--- src/rtl/bht_pkg.sv ---
// ============================================================================
// Module   : bht_pkg
// Brief    : Shared constants, entry layout and FSM encoding for the BHT writer
// Revision : 1.0
// ============================================================================
`default_nettype none

package bht_pkg;

  localparam int BHT_ENTRIES = 64;
  localparam int BHT_ADDR_W  = 6;
  localparam int BHT_DATA_W  = 22;

  localparam int VALID_BIT = 21;
  localparam int TAG_MSB   = 20;
  localparam int TAG_LSB   = 13;
  localparam int TGT_MSB   = 12;
  localparam int TGT_LSB   = 2;
  localparam int CTR_MSB   = 1;

  typedef enum logic [0:0] {
    IDLE = 1'b0,
    WALK = 1'b1
  } bht_state_e;

  function automatic logic [BHT_DATA_W-1:0] bht_make_entry(
    input logic                       valid,
    input logic [TAG_MSB-TAG_LSB:0]   tag,
    input logic [TGT_MSB-TGT_LSB:0]   tgt,
    input logic [CTR_MSB:0]           ctr
  );
    logic [BHT_DATA_W-1:0] e;
    e                    = '0;
    e[VALID_BIT]         = valid;
    e[TAG_MSB:TAG_LSB]   = tag;
    e[TGT_MSB:TGT_LSB]   = tgt;
    e[CTR_MSB:0]         = ctr;
    return e;
  endfunction

endpackage

`default_nettype wire

--- src/rtl/bht_upd_queue.sv ---
// ============================================================================
// Module   : bht_upd_queue
// Brief    : Deferred-update FIFO with per-slot valid bits, address-match
//            invalidate and a head that skips invalidated slots combinationally
// Revision : 1.0
// ============================================================================
`default_nettype none

module bht_upd_queue
  import bht_pkg::*;
#(
  parameter int QDEPTH = 2,
  parameter int ADDR_W = BHT_ADDR_W,
  parameter int DATA_W = BHT_DATA_W,
  parameter int PTR_W  = $clog2(QDEPTH),
  parameter int CW     = $clog2(QDEPTH) + 1
) (
  input  logic              CLK,
  input  logic              nrst,
  input  logic              en,
  input  logic              flush,
  input  logic              inv_en,
  input  logic [ADDR_W-1:0] inv_addr,
  input  logic              deq,
  input  logic              enq,
  input  logic [ADDR_W-1:0] enq_addr,
  input  logic [DATA_W-1:0] enq_data,
  output logic              head_valid,
  output logic [ADDR_W-1:0] head_addr,
  output logic [DATA_W-1:0] head_data,
  output logic              full,
  output logic [CW-1:0]     count
);

  logic [QDEPTH-1:0] slot_vld;
  logic [ADDR_W-1:0] slot_addr [QDEPTH];
  logic [DATA_W-1:0] slot_data [QDEPTH];
  logic [PTR_W-1:0]  head_ptr;
  logic [PTR_W-1:0]  tail_ptr;
  logic [CW-1:0]     phys;

  logic [QDEPTH-1:0] eff_vld;
  logic [PTR_W-1:0]  head_idx;
  logic [PTR_W-1:0]  scan_idx;
  logic [CW-1:0]     skip;
  logic [CW-1:0]     remaining;
  logic              do_deq;
  logic              do_enq;

  always_comb begin
    for (int i = 0; i < QDEPTH; i++) begin
      eff_vld[i] = slot_vld[i] & ~(inv_en && (slot_addr[i] == inv_addr));
    end
  end

  // Leading invalid slots are retired in the same cycle they are skipped.
  always_comb begin
    skip       = '0;
    head_valid = 1'b0;
    head_idx   = head_ptr;
    scan_idx   = head_ptr;
    for (int k = 0; k < QDEPTH; k++) begin
      scan_idx = head_ptr + PTR_W'(k);
      if (!head_valid && (CW'(k) < phys)) begin
        if (eff_vld[scan_idx]) begin
          head_valid = 1'b1;
          head_idx   = scan_idx;
        end else begin
          skip = skip + CW'(1);
        end
      end
    end
  end

  assign head_addr = slot_addr[head_idx];
  assign head_data = slot_data[head_idx];
  assign do_deq    = deq & head_valid;
  assign remaining = phys - skip - CW'(do_deq);
  assign full      = (remaining == CW'(QDEPTH));
  assign do_enq    = enq & ~full;

  always_comb begin
    count = '0;
    for (int i = 0; i < QDEPTH; i++) begin
      count = count + CW'(slot_vld[i]);
    end
  end

  always_ff @(posedge CLK or negedge nrst) begin
    if (!nrst) begin
      slot_vld <= '0;
      head_ptr <= '0;
      tail_ptr <= '0;
      phys     <= '0;
    end else if (en) begin
      if (flush) begin
        slot_vld <= '0;
        head_ptr <= '0;
        tail_ptr <= '0;
        phys     <= '0;
      end else begin
        for (int i = 0; i < QDEPTH; i++) begin
          if (do_enq && (PTR_W'(i) == tail_ptr)) begin
            slot_vld[i] <= 1'b1;
          end else if (do_deq && (PTR_W'(i) == head_idx)) begin
            slot_vld[i] <= 1'b0;
          end else begin
            slot_vld[i] <= eff_vld[i];
          end
        end
        head_ptr <= head_ptr + PTR_W'(skip) + PTR_W'(do_deq);
        tail_ptr <= tail_ptr + PTR_W'(do_enq);
        phys     <= remaining + CW'(do_enq);
      end
    end
  end

  generate
    for (genvar g = 0; g < QDEPTH; g++) begin : g_slot
      always_ff @(posedge CLK or negedge nrst) begin
        if (!nrst) begin
          slot_addr[g] <= '0;
          slot_data[g] <= '0;
        end else if (en && !flush && do_enq && (tail_ptr == PTR_W'(g))) begin
          slot_addr[g] <= enq_addr;
          slot_data[g] <= enq_data;
        end
      end
    end
  endgenerate

endmodule

`default_nettype wire

--- src/rtl/bht_write_scheduler.sv ---
// ============================================================================
// Module   : bht_write_scheduler
// Brief    : Single BHT write port arbiter: allocation, deferred/live counter
//            updates and a full-table invalidate walk
// Revision : 1.0
// ============================================================================
`default_nettype none

module bht_write_scheduler
  import bht_pkg::*;
#(
  parameter int ENTRIES = BHT_ENTRIES,
  parameter int ADDR_W  = BHT_ADDR_W,
  parameter int DATA_W  = BHT_DATA_W,
  parameter int QDEPTH  = 2,
  parameter int CNT_W   = 8
) (
  input  logic                      CLK,
  input  logic                      nrst,
  input  logic                      en,
  input  logic                      inv_req,
  input  logic                      alloc_valid,
  input  logic [ADDR_W-1:0]         alloc_addr,
  input  logic [DATA_W-1:0]         alloc_data,
  input  logic                      upd_valid,
  input  logic [ADDR_W-1:0]         upd_addr,
  input  logic [DATA_W-1:0]         upd_data,
  output logic                      wr_en,
  output logic [ADDR_W-1:0]         wr_addr,
  output logic [DATA_W-1:0]         wr_data,
  output logic                      inv_busy,
  output logic                      inv_done,
  output logic                      upd_dropped,
  output logic [CNT_W-1:0]          drop_count,
  output logic [$clog2(QDEPTH):0]   q_count
);

  bht_state_e        state, state_n;
  logic [ADDR_W-1:0] walk_ptr, walk_ptr_n;

  logic              sel_valid;
  logic [ADDR_W-1:0] sel_addr;
  logic [DATA_W-1:0] sel_data;
  logic              walk_last;
  logic              drop;

  logic              q_flush;
  logic              q_inv_en;
  logic              q_deq;
  logic              q_enq;
  logic              q_head_valid;
  logic [ADDR_W-1:0] q_head_addr;
  logic [DATA_W-1:0] q_head_data;
  logic              q_full;

  bht_upd_queue #(
    .QDEPTH (QDEPTH),
    .ADDR_W (ADDR_W),
    .DATA_W (DATA_W)
  ) u_queue (
    .CLK        (CLK),
    .nrst       (nrst),
    .en         (en),
    .flush      (q_flush),
    .inv_en     (q_inv_en),
    .inv_addr   (alloc_addr),
    .deq        (q_deq),
    .enq        (q_enq),
    .enq_addr   (upd_addr),
    .enq_data   (upd_data),
    .head_valid (q_head_valid),
    .head_addr  (q_head_addr),
    .head_data  (q_head_data),
    .full       (q_full),
    .count      (q_count)
  );

  always_comb begin
    state_n    = state;
    walk_ptr_n = walk_ptr;
    sel_valid  = 1'b0;
    sel_addr   = '0;
    sel_data   = '0;
    walk_last  = 1'b0;
    q_flush    = 1'b0;
    q_inv_en   = 1'b0;
    q_deq      = 1'b0;
    q_enq      = 1'b0;
    case (state)
      IDLE: begin
        if (inv_req) begin
          state_n    = WALK;
          walk_ptr_n = '0;
          q_flush    = 1'b1;
        end else if (alloc_valid) begin
          sel_valid = 1'b1;
          sel_addr  = alloc_addr;
          sel_data  = alloc_data;
          q_inv_en  = 1'b1;
          // An update to the slot being reallocated is stale; discard silently.
          q_enq     = upd_valid && (upd_addr != alloc_addr);
        end else if (q_head_valid) begin
          sel_valid = 1'b1;
          sel_addr  = q_head_addr;
          sel_data  = q_head_data;
          q_deq     = 1'b1;
          q_enq     = upd_valid;
        end else if (upd_valid) begin
          sel_valid = 1'b1;
          sel_addr  = upd_addr;
          sel_data  = upd_data;
        end
      end
      WALK: begin
        sel_valid = 1'b1;
        sel_addr  = walk_ptr;
        sel_data  = DATA_W'(bht_make_entry(1'b0, '0, '0, '0));
        if (walk_ptr == ADDR_W'(ENTRIES - 1)) begin
          state_n   = IDLE;
          walk_last = 1'b1;
        end else begin
          walk_ptr_n = walk_ptr + ADDR_W'(1);
        end
      end
      default: state_n = IDLE;
    endcase
  end

  assign drop = q_enq & q_full;

  always_ff @(posedge CLK or negedge nrst) begin
    if (!nrst) begin
      state    <= IDLE;
      walk_ptr <= '0;
    end else if (en) begin
      state    <= state_n;
      walk_ptr <= walk_ptr_n;
    end
  end

  // Busy stays up through the cycle the final walk write is presented.
  always_ff @(posedge CLK or negedge nrst) begin
    if (!nrst) begin
      wr_en       <= 1'b0;
      wr_addr     <= '0;
      wr_data     <= '0;
      inv_busy    <= 1'b0;
      inv_done    <= 1'b0;
      upd_dropped <= 1'b0;
      drop_count  <= '0;
    end else if (en) begin
      wr_en       <= sel_valid;
      if (sel_valid) begin
        wr_addr <= sel_addr;
        wr_data <= sel_data;
      end
      inv_busy    <= (state == WALK) || (state_n == WALK);
      inv_done    <= walk_last;
      upd_dropped <= drop;
      if (drop && (drop_count != {CNT_W{1'b1}})) begin
        drop_count <= drop_count + CNT_W'(1);
      end
    end else begin
      wr_en       <= 1'b0;
      inv_done    <= 1'b0;
      upd_dropped <= 1'b0;
    end
  end

endmodule

`default_nettype wire

--- config.mk ---
export PLATFORM = ihp-sg13g2
export DESIGN_NAME = bht_write_scheduler
export DESIGN_NICKNAME = d
export VERILOG_FILES = /design/src/rtl/bht_pkg.sv /design/src/rtl/bht_upd_queue.sv /design/src/rtl/bht_write_scheduler.sv
export SDC_FILE = /design/constraint.sdc
export NUM_CORES = 1
export LEC_CHECK = 0
export BUFFER_PORTS_ARGS = -buffer_cell sg13g2_buf_2
export CAP_MARGIN = 10
export CORE_UTILIZATION = 45
export DETAILED_ROUTE_END_ITERATION = 8
export PLACE_DENSITY = 0.67
export SYNTH_ARGS = -nofsm -noshare
export SYNTH_HDL_FRONTEND = slang
export SYNTH_SLANG_ARGS = --single-unit
--- constraint.sdc ---
create_clock -name CLK -period 3.5 [get_ports CLK]
set_input_delay 0.7 -clock CLK [delete_from_list [all_inputs] [get_ports CLK]]
set_output_delay 0.7 -clock CLK [all_outputs]
set_load 0.03 [all_outputs]
==> qor.txt, run 1 <==
Status -> finished with violations
Failing checks -> max-fanout violations
Fmax -> 0.384 GHz
Most frequent cells in the layout -> dfrbpq_1 (109), buf_2 (104), mux2_1 (90)
Most frequent cell on the critical path -> buf_1
Synth Instances -> 531
Final HPWL DP -> 16.1 mm
Die span in x -> 187 µm
WL/cell -> 30.9 µm
Critical path origin -> alloc_addr[3]
Core area -> 0.0223 mm²
Inserted Diodes -> 0
Clk Latency, worst-skew pair -> 300 ps
Worst Setup Slack, final -> 898 ps
CP Class -> primary input to flop
Vias -> 4508
Final Hold Vio Count -> 0
Buffer and inverter count on the worst path -> 4
Total negative slack -> 0 ps
Drt total wl -> 20.9 mm
Final Cycle Share -> 0.743
I/O Buffers -> 103
Syn-to-layout area delta -> 16.4%
Layout Skew -> 6.19 ps
H-tree depth -> 4
Critical Path RT -> 3680 ps
Number of remaining DRC errors -> 0
Pwr/cell area -> 332 mW/mm²
Final setup vio count -> 0
Fin crit period -> 2600 ps
Register area share after synthesis -> 0.516
Antenna-violating nets left -> 0
Vias in the first global route -> 4752
Final GP Congestion -> 0.510
Yosys cell types -> 32
Crit-path max FO -> 8
Nets@finish -> 740
Crit path cell chain -> buf_2 > xor2_1 > nor4_1 > a21o_1 > buf_1 > nand2_1 > a221oi_1 > and3_1 > buf_1 > buf_1 > a22oi_1 > a22oi_1
Synth Warn # -> 1
Hold path start -> wr_addr[5]
Ranking of synthesized cells by area -> dfrbpq_1 (52%), mux2_1 (16%), a22oi_1 (5.8%)
Tap cells -> 0
CTS hold repair buffers -> 0
Pre-CTS setup slack -> 652 ps
Total GRT Usage -> 0.0819
#FFs+latches synth -> 109
Crit-path slowest cell -> nor4_1
Max-cap check violation count -> 0
CTS tree -> done
FP Rows -> 39
Routed vias/inst -> 6.64
Leading area contributor after synthesis -> dfrbpq_1
Fin util -> 0.541
HP Class -> flop to flop
Die H -> 187 µm
CP Capture Type -> flop
Total congestion overflow -> 0
Max Slew Vio Count -> 0
Most common cell after layout, fill and taps aside -> dfrbpq_1
R2R Path Start -> u_queue.slot_addr[3]
Max rail drop VDD -> 3.99 mV
Synth top area share -> 0.516
Clk root buf -> buf_8
First-pass GRT wire length -> 32.3 mm
Syn_nets -> 593
DR iter-0 viols -> 320
CTS Buf Count -> 17
Cell family with most CP delay -> buffers and inverters
Post-CTS setup buffers -> 0
Worst-margin pin slew -> 447 ps
Pin count of the biggest net entering global routing -> 17
Post-CTS Resized -> 0
Synth Area per Inst -> 19.5 µm²
Max-slew headroom -> 0.822
IO Count -> 104
CTS sink cnt -> 109
WP data arrival -> 2780 ps
RSZ-0062 raised after global routing -> false
Initial Util -> 0.465
CP peak stage delay -> 290 ps
CTS clock-pin slew for the worst setup and hold paths -> 30 ps
Initial antenna violation count -> 0
Max-fanout violation count -> 1
Clock buffer depth -> 2
Share of cells above drive strength 1 -> 0.191
P_leak -> 717 nW
CP startpoint kind -> primary input
Die Area -> 0.0349 mm²
Cell Area, Synth -> 0.0104 mm²
Initial DRT Pass Iterations -> 4
cell families after synthesis:
kind of cell / count (synthesis) / share of synthesized area
AOI/OAI and AO/OA: 128 / 0.133
xor gates and xnor gates: 28 / 0.0393
DFF: 109 / 0.516
buffers and inverters: 78 / 0.0664
muxes: 90 / 0.158
and+or+nand+nor: 98 / 0.0882
worst reg2reg max path: cells and delay by family, from the launching register on:
family          cells  stage delay, ps
xor+xnor            1             120
compound gates      4             610
flops               1             200
simple gates        3             650
buf+inv             3             630
per-stage QoR:
stage          cell area (µm²)  hold WS [ps]  power [mW]  std cells
2_1_floorplan            10400           281        2.75        531
6_report                 12100           280        4.00        679
5_1_grt                  12100           302        4.16        679
4_1_cts                  12100           285        4.02        679
3_5_place_dp             11300           277        2.98        659
3_3_place_gp             11300           275        2.96        659
final timing paths:
kind | endpoint | slack, ps | depth (start not counted)
max in group asynchronous | drop_count[4] | 2110 | 4
min in group asynchronous | u_queue.slot_data[26] | 620 | 1
min reg2reg | wr_addr[5] | 280 | 2
max reg2reg | wr_data[20] | 1180 | 11
min | wr_addr[5] | 280 | 2
max | wr_data[20] | 900 | 12
state kept, by name, summed over array words and instances (netlist names):
| name | count |
|---|---|
| wr_data | 22 |
| u_queue.slot_addr | 12 |
| u_queue.phys | 2 |
| inv_busy | 1 |
| upd_dropped | 1 |
| u_queue.head_ptr | 1 |
| wr_addr | 6 |
| inv_done | 1 |
| u_queue.slot_data | 44 |
| u_queue.slot_vld | 2 |
| drop_count | 8 |
| u_queue.tail_ptr | 1 |
| wr_en | 1 |
| walk_ptr | 6 |
| state | 1 |
power breakdown:
part,internal [mW],switching (mW)
sequential,2.11,0.131
combinational,0.373,0.354
clock,0.687,0.350
Yosys cell counts:
library cell and count:
dfrbpq_1 109, mux2_1 90, a22oi_1 55, inv_1 40, a21oi_1 35, nand2_1 25
buf_1 19, xor2_1 15, nor2_1 14, o21ai_1 14, a221oi_1 13, xnor2_1 13
nand3_1 11, and2_1 10, a21o_1 9, buf_4 8, buf_8 8, nand2b_1 6
nor3_1 6, nand3b_1 5, and3_1 4, nand4_1 4, buf_2 3, nor2_2 3
nor4_1 3, and4_1 2, nor4_2 2, a21o_2 1, a21oi_2 1, and3_2 1
or2_1 1, or3_1 1
routing by layer:
metal / global-route usage / routed length (µm) / up-vias / share of wire
Metal3: 0.128 / 9090 / 112 / 0.43
Metal2: 0.206 / 11300 / 2104 / 0.54
Metal4: 0.00116 / 549 / 2 / 0.026
Metal5: 0 / 2 / - / 0.000095
Metal1: - / - / 2290 / -
layout make-up:
type                       instances  area, µm²
clock buffer                      17        749
clock inverter                     3       16.3
fill                            1211      10200
inverter                          40        218
multi-input combinational        344       4330
sequential                       109       5340
timing repair buffer             166       1400
Note: power is estimated with default switching activity, not from simulation.
==> run 2, diff against run 1 <==
==> constraint.sdc (replaced) <==
create_clock -name CLK -period 2.5 [get_ports CLK]
set_input_delay 0.5 -clock CLK [delete_from_list [all_inputs] [get_ports CLK]]
set_output_delay 0.5 -clock CLK [all_outputs]
set_load 0.03 [all_outputs]
==> run 2 against run 1 <==
  * The flow still finishes with violations (max-fanout violations)
  * Via count grew 0.31%
  * Core utilization grew 0.29 points
  * First-iteration DRC count shrank 12%
  * Clock power grew 39%
  * Largest cell class unchanged
  * Global-route usage shrank 0.085 points
==> qor.txt, run 2 (synthesized netlist as in run 1, its figures left out) <==
Routed vias/inst -> 6.66 (+0.31%)
Syn-to-layout area delta -> 17.0%
CTS hold repair buffers -> 0 (unchanged)
Most frequent cells in the layout -> buf_2 (114), dfrbpq_1 (109), mux2_1 (90)
Total GRT Usage -> 0.0811 (-0.000852)
Final GP Congestion -> 0.492 (-3.6%)
RSZ-0062 raised after global routing -> false
Total congestion overflow -> 0 (unchanged)
Critical Path RT -> 2670 ps (-1010 ps)
H-tree depth -> 4 (unchanged)
Post-CTS Resized -> 0 (unchanged)
Max FFs per register -> 44 (unchanged)
Drt total wl -> 21.0 mm (+0.21%)
Number of remaining DRC errors -> 0 (unchanged)
CP Capture Type -> flop
Final Cycle Share -> 0.862
CTS clock-pin slew for the worst setup and hold paths -> 30 ps (about the same)
Non-filler instance count after layout -> 679 (unchanged)
Crit path cell chain -> buf_2 > xor2_1 > nor4_1 > a21oi_1 > mux2_1 > a221oi_1 > a21o_1 > buf_2 > buf_1 > buf_1 > a22oi_1
Core area -> 0.0223 mm² (unchanged)
Initial antenna violation count -> 0 (unchanged)
Cell family with most CP delay -> compound AO/OA/AOI/OAI gates
Fmax -> 0.464 GHz
Max-cap check violation count -> 0 (unchanged)
WP data arrival -> 2330 ps (-450 ps)
Failing checks -> max-fanout violations
I/O Buffers -> 103 (unchanged)
Die Area -> 0.0349 mm² (unchanged)
Max-slew headroom -> 0.828 (+0.00652)
CTS Buf Count -> 17 (unchanged)
Fin crit period -> 2160 ps
CTS tree -> done
Final Hold Vio Count -> 0 (unchanged)
Placed cell count -> 659 (unchanged)
CP peak stage delay -> 290 ps (about the same)
CP startpoint kind -> primary input
Max Slew Vio Count -> 0 (unchanged)
Nets@finish -> 740 (unchanged)
Layout Skew -> 6.66 ps (+0.471 ps)
Status -> finished with violations
Crit-path slowest cell -> nor4_1
First-pass GRT wire length -> 32.1 mm (-0.65%)
Area of the multi-input gates -> 0.00433 mm² (unchanged)
Share of cells above drive strength 1 -> 0.212 (+0.0206)
Die span in x -> 187 µm (unchanged)
WL/cell -> 30.9 µm (+0.21%)
Reg area -> 0.00534 mm² (unchanged)
Initial DRT Pass Iterations -> 4 (unchanged)
CTS sink cnt -> 109 (unchanged)
Max rail drop VDD -> 5.75 mV (+44%)
Die H -> 187 µm (unchanged)
Pwr/cell area -> 463 mW/mm² (+39%)
Reg with most FFs -> u_queue.slot_data
Total negative slack -> 0 ps (unchanged)
Pin count of the biggest net entering global routing -> 17 (unchanged)
Buffer and inverter count on the worst path -> 4 (unchanged)
Initial Util -> 0.465 (unchanged)
Clk root buf -> buf_8
Biggest regs -> u_queue.slot_data (44), wr_data (22), u_queue.slot_addr (12)
Clk Latency, worst-skew pair -> 300 ps (about the same)
Tap cells -> 0 (unchanged)
Vias -> 4522 (+0.31%)
Fillcell total -> 1244 (+2.7%)
Inserted Diodes -> 0 (unchanged)
HP Class -> flop to flop
IO Count -> 104 (unchanged)
Clock buffer depth -> 2 (unchanged)
FP Rows -> 39 (unchanged)
Final HPWL DP -> 16.4 mm (+2.0%)
Worst-margin pin slew -> 430 ps (-16.4 ps)
Final setup vio count -> 0 (unchanged)
Vias in the first global route -> 4776 (+0.51%)
Max-fanout violation count -> 1 (unchanged)
CP Class -> primary input to flop
Metal4 wire length -> 512 µm (-6.7%)
Crit-path max FO -> 8 (unchanged)
Routed Metal2 length -> 11.2 mm (-0.55%)
Post-CTS setup buffers -> 0 (unchanged)
P_leak -> 703 nW (-1.9%)
DR iter-0 viols -> 282 (-12%)
WL Metal3 -> 9.23 mm (+1.6%)
Most common cell after layout, fill and taps aside -> buf_2
Fin util -> 0.544 (+0.00293)
Antenna-violating nets left -> 0 (unchanged)
==> run 2: cell count changes in the layout (fill, tap and decap cells not counted) <==
| cell | previous run | this run |
|---|---|---|
| buf_8 | 1 | 3 |
| buf_2 | 104 | 114 |
| buf_4 | 1 | 3 |
| buf_1 | 61 | 47 |
==> run 2: layout make-up <==
class,count,area share
clock buffer,17,0.0618
clock inverter,3,0.00135
inverter,40,0.0180
multi-input combinational,344,0.357
sequential,109,0.441
timing repair buffer,166,0.121
==> run 2: power breakdown <==
group          total [mW]  internal (mW)  switching (mW)
registers            3.14           2.95           0.188
logic                1.02          0.525           0.495
clock network        1.45          0.961           0.491
==> run 2: path summary, 6_finish.rpt <==
| kind | startpoint | to | slack (ps) | cells after the start |
|---|---|---|---|---|
| worst min-delay path | wr_addr[2] | wr_addr[2] | 290 | 2 |
| max in group asynchronous | nrst | u_queue.slot_addr[9] | 1370 | 4 |
| worst max register to register | u_queue.slot_addr[3] | wr_data[18] | 430 | 10 |
| worst max-delay path | alloc_addr[3] | wr_data[18] | 340 | 11 |
| worst min register to register | wr_addr[2] | wr_addr[2] | 290 | 2 |
| min in group asynchronous | nrst | wr_data[2] | 430 | 1 |
==> run 2: worst min-delay path, delay by kind of cell, from the launching register on <==
family,cells,cell delay (ps)
DFF,1,180
and+or+nand+nor,1,40
AOI/OAI and AO/OA,1,40
==> run 2: layer usage <==
metal / vias up / global-route usage / share of wire
Metal3: 97 / 0.128 / 0.44
Metal4: 0 / 0 / 0.024
Metal5: - / 0 / 0
Metal1: 2290 / - / -
Metal2: 2135 / 0.204 / 0.54
==> run 2: stage by stage <==
stage | total power, mW | instance area [µm²] | hold slack (ps) | setup WS, ps
after floorplan | 3.85 | 10400 | 281 | 553
after global placement | 4.14 | 11400 | 273 | 138
after detailed placement | 4.17 | 11400 | 277 | 91.8
after CTS | 5.64 | 12100 | 287 | 400
after global routing | 5.82 | 12100 | 298 | 199
final | 5.61 | 12100 | 287 | 345
==> run 3, diff against run 2 <==
--- a/config.mk
+++ b/config.mk
@@ -5,7 +5,7 @@
 export SDC_FILE = /design/constraint.sdc
 export NUM_CORES = 1
 export LEC_CHECK = 0
-export BUFFER_PORTS_ARGS = -buffer_cell sg13g2_buf_2
+export BUFFER_PORTS_ARGS = -buffer_cell sg13g2_buf_1
 export CAP_MARGIN = 10
 export CORE_UTILIZATION = 45
 export DETAILED_ROUTE_END_ITERATION = 8
==> constraint.sdc (replaced) <==
create_clock -name CLK -period 2.6 [get_ports CLK]
set_input_delay 0.52 -clock CLK [delete_from_list [all_inputs] [get_ports CLK]]
set_output_delay 0.52 -clock CLK [all_outputs]
set_load 0.03 [all_outputs]
==> run 3 against run 2 <==
  * The flow still finishes with violations (max-fanout violations)
  * First-iteration DRC count rose by 12%
  * Sequential power down 4%
  * Register-to-register slack better by 50 ps
  * Sequential share of layout area rose by 0.69 points
  * Die area unchanged
  * Non-clock buffer count grew 1
  * Core utilization fell by 0.84 points
  * Critical path depth increased by 1
  * Final area down 1.5%
==> qor.txt, run 3 (synthesized netlist as in run 1, its figures left out) <==
Die Area -> 0.0349 mm² (unchanged)
Max rail drop VDD -> 9.38 mV (+63%)
Clock buffer depth -> 2 (unchanged)
Crit-path max FO -> 8 (unchanged)
WHS -> 280 ps (-6.70 ps)
CTS clock-pin slew for the worst setup and hold paths -> 30 ps (about the same)
Max-cap check violation count -> 0 (unchanged)
I/O Buffers -> 103 (unchanged)
Total congestion overflow -> 0 (unchanged)
Pre-CTS setup slack -> 84.1 ps (-7.69 ps)
Final Hold Vio Count -> 0 (unchanged)
Final Cycle Share -> 0.863
Routed vias/inst -> 6.59 (-1.1%)
Pin count of the biggest net entering global routing -> 17 (unchanged)
Max Slew Vio Count -> 0 (unchanged)
Worst Setup Slack, final -> 355 ps (+10.5 ps)
Max-slew headroom -> 0.857 (+0.0282)
Vias in the first global route -> 4816 (+0.84%)
P_leak -> 720 nW (+2.3%)
Initial antenna violation count -> 0 (unchanged)
RSZ-0062 raised after global routing -> false
Biggest regs -> u_queue.slot_data (44), wr_data (22), u_queue.slot_addr (12)
Core area -> 0.0223 mm² (unchanged)
Antenna-violating nets left -> 0 (unchanged)
Reg with most FFs -> u_queue.slot_data
Inserted Diodes -> 0 (unchanged)
Final setup vio count -> 0 (unchanged)
Fin crit period -> 2240 ps
WL/cell -> 30.1 µm (-2.6%)
Final GP Congestion -> 0.491 (-0.16%)
Initial DRT Pass Iterations -> 4 (unchanged)
CP peak stage delay -> 290 ps (about the same)
DR iter-0 viols -> 317 (+12%)
CP startpoint kind -> primary input
CP Class -> primary input to flop
CTS sink cnt -> 109 (unchanged)
Status -> finished with violations
Fin util -> 0.535 (-0.00838)
WP data arrival -> 2410 ps (+80 ps)
Most common cell after layout, fill and taps aside -> buf_1
CP Capture Type -> flop
Critical Path RT -> 2770 ps (+100 ps)
Clk root buf -> buf_8
Pwr/cell area -> 449 mW/mm² (-3.1%)
Post-CTS Resized -> 0 (unchanged)
Post-CTS setup buffers -> 0 (unchanged)
Cell family with most CP delay -> compound AO/OA/AOI/OAI gates
First-pass GRT wire length -> 32.4 mm (+0.69%)
Drt total wl -> 20.5 mm (-2.5%)
Syn-to-layout area delta -> 15.2%
FP Rows -> 39 (unchanged)
Max FFs per register -> 44 (unchanged)
Failing checks -> max-fanout violations
Share of cells above drive strength 1 -> 0.0544 (-0.158)
Layout Skew -> 5.13 ps (-1.52 ps)
Nets@finish -> 741 (+0.14%)
Crit-path slowest cell -> nor4_1
Most frequent cell on the critical path -> buf_1
CTS Buf Count -> 17 (unchanged)
Vias -> 4481 (-0.91%)
Initial Util -> 0.465 (unchanged)
Non-filler instance count after layout -> 680 (+0.15%)
Fmax -> 0.445 GHz
Max-fanout violation count -> 1 (unchanged)
Clk Latency, worst-skew pair -> 300 ps (about the same)
Final HPWL DP -> 16.1 mm (-2.0%)
Placed cell count -> 660 (+0.15%)
Overall power -> 5.35 mW (-4.6%)
CTS hold repair buffers -> 0 (unchanged)
Total negative slack -> 0 ps (unchanged)
Buffer and inverter count on the worst path -> 4 (unchanged)
CTS tree -> done
Tap cells -> 0 (unchanged)
IO Count -> 104 (unchanged)
Die span in x -> 187 µm (unchanged)
Crit path cell chain -> buf_1 > xor2_1 > nor4_1 > a21o_1 > buf_1 > nand2_1 > a221oi_1 > a21o_1 > buf_1 > buf_1 > a21oi_1 > a22oi_1
Placed inst area -> 0.0112 mm² (-1.6%)
Total GRT Usage -> 0.0812 (+0.000114)
Most frequent cells in the layout -> buf_1 (155), dfrbpq_1 (109), mux2_1 (90)
Number of remaining DRC errors -> 0 (unchanged)
Worst-margin pin slew -> 360 ps (-70.6 ps)
H-tree depth -> 4 (unchanged)
HP Class -> flop to flop
Design area -> 0.0119 mm² (-1.5%)
Die H -> 187 µm (unchanged)
run 3: cell count changes in the layout (fill, tap and decap cells not counted), sizes merged:
cell / delta
buf: +1
run 3: final cells by class:
cell class                 instances  area [µm²]
clock buffer                      17         749
clock inverter                     3        16.3
fill                            1214       10400
inverter                          40         218
multi-input combinational        344        4330
sequential                       109        5340
timing repair buffer             167        1280
run 3: worst reg2reg max path, stage delays in order, from the launching register on:
cell      delay, ps
dfrbpq_1        200
xor2_1          120
nor4_1          290
a21o_1          210
buf_1           170
nand2_1          90
a221oi_1        180
a21o_1          180
buf_1           190
buf_1           190
a21oi_1          70
a22oi_1         100
run 3: path summary, 6_finish.rpt:
kind	slack, ps	endpoint	cells after the start	startpoint
min	280	wr_addr[2]	2	wr_addr[2]
max reg2reg	480	wr_data[4]	11	u_queue.slot_addr[3]
max in group asynchronous	1360	drop_count[1]	4	nrst
max	360	wr_data[4]	12	alloc_addr[3]
min reg2reg	280	wr_addr[2]	2	wr_addr[2]
min in group asynchronous	580	u_queue.slot_data[2]	1	nrst
run 3: layer usage:
layer   global-route usage  wire [µm]  vias up
Metal5                   0          0        -
Metal4             0.00296        698        0
Metal3               0.129       9060      119
Metal2               0.201      10700     2072
Metal1                   -          -     2290
run 3: report_power, final:
group	internal, mW	switching (mW)
clock	0.925	0.468
sequential	2.84	0.177
combinational	0.478	0.466
total	4.24	1.11
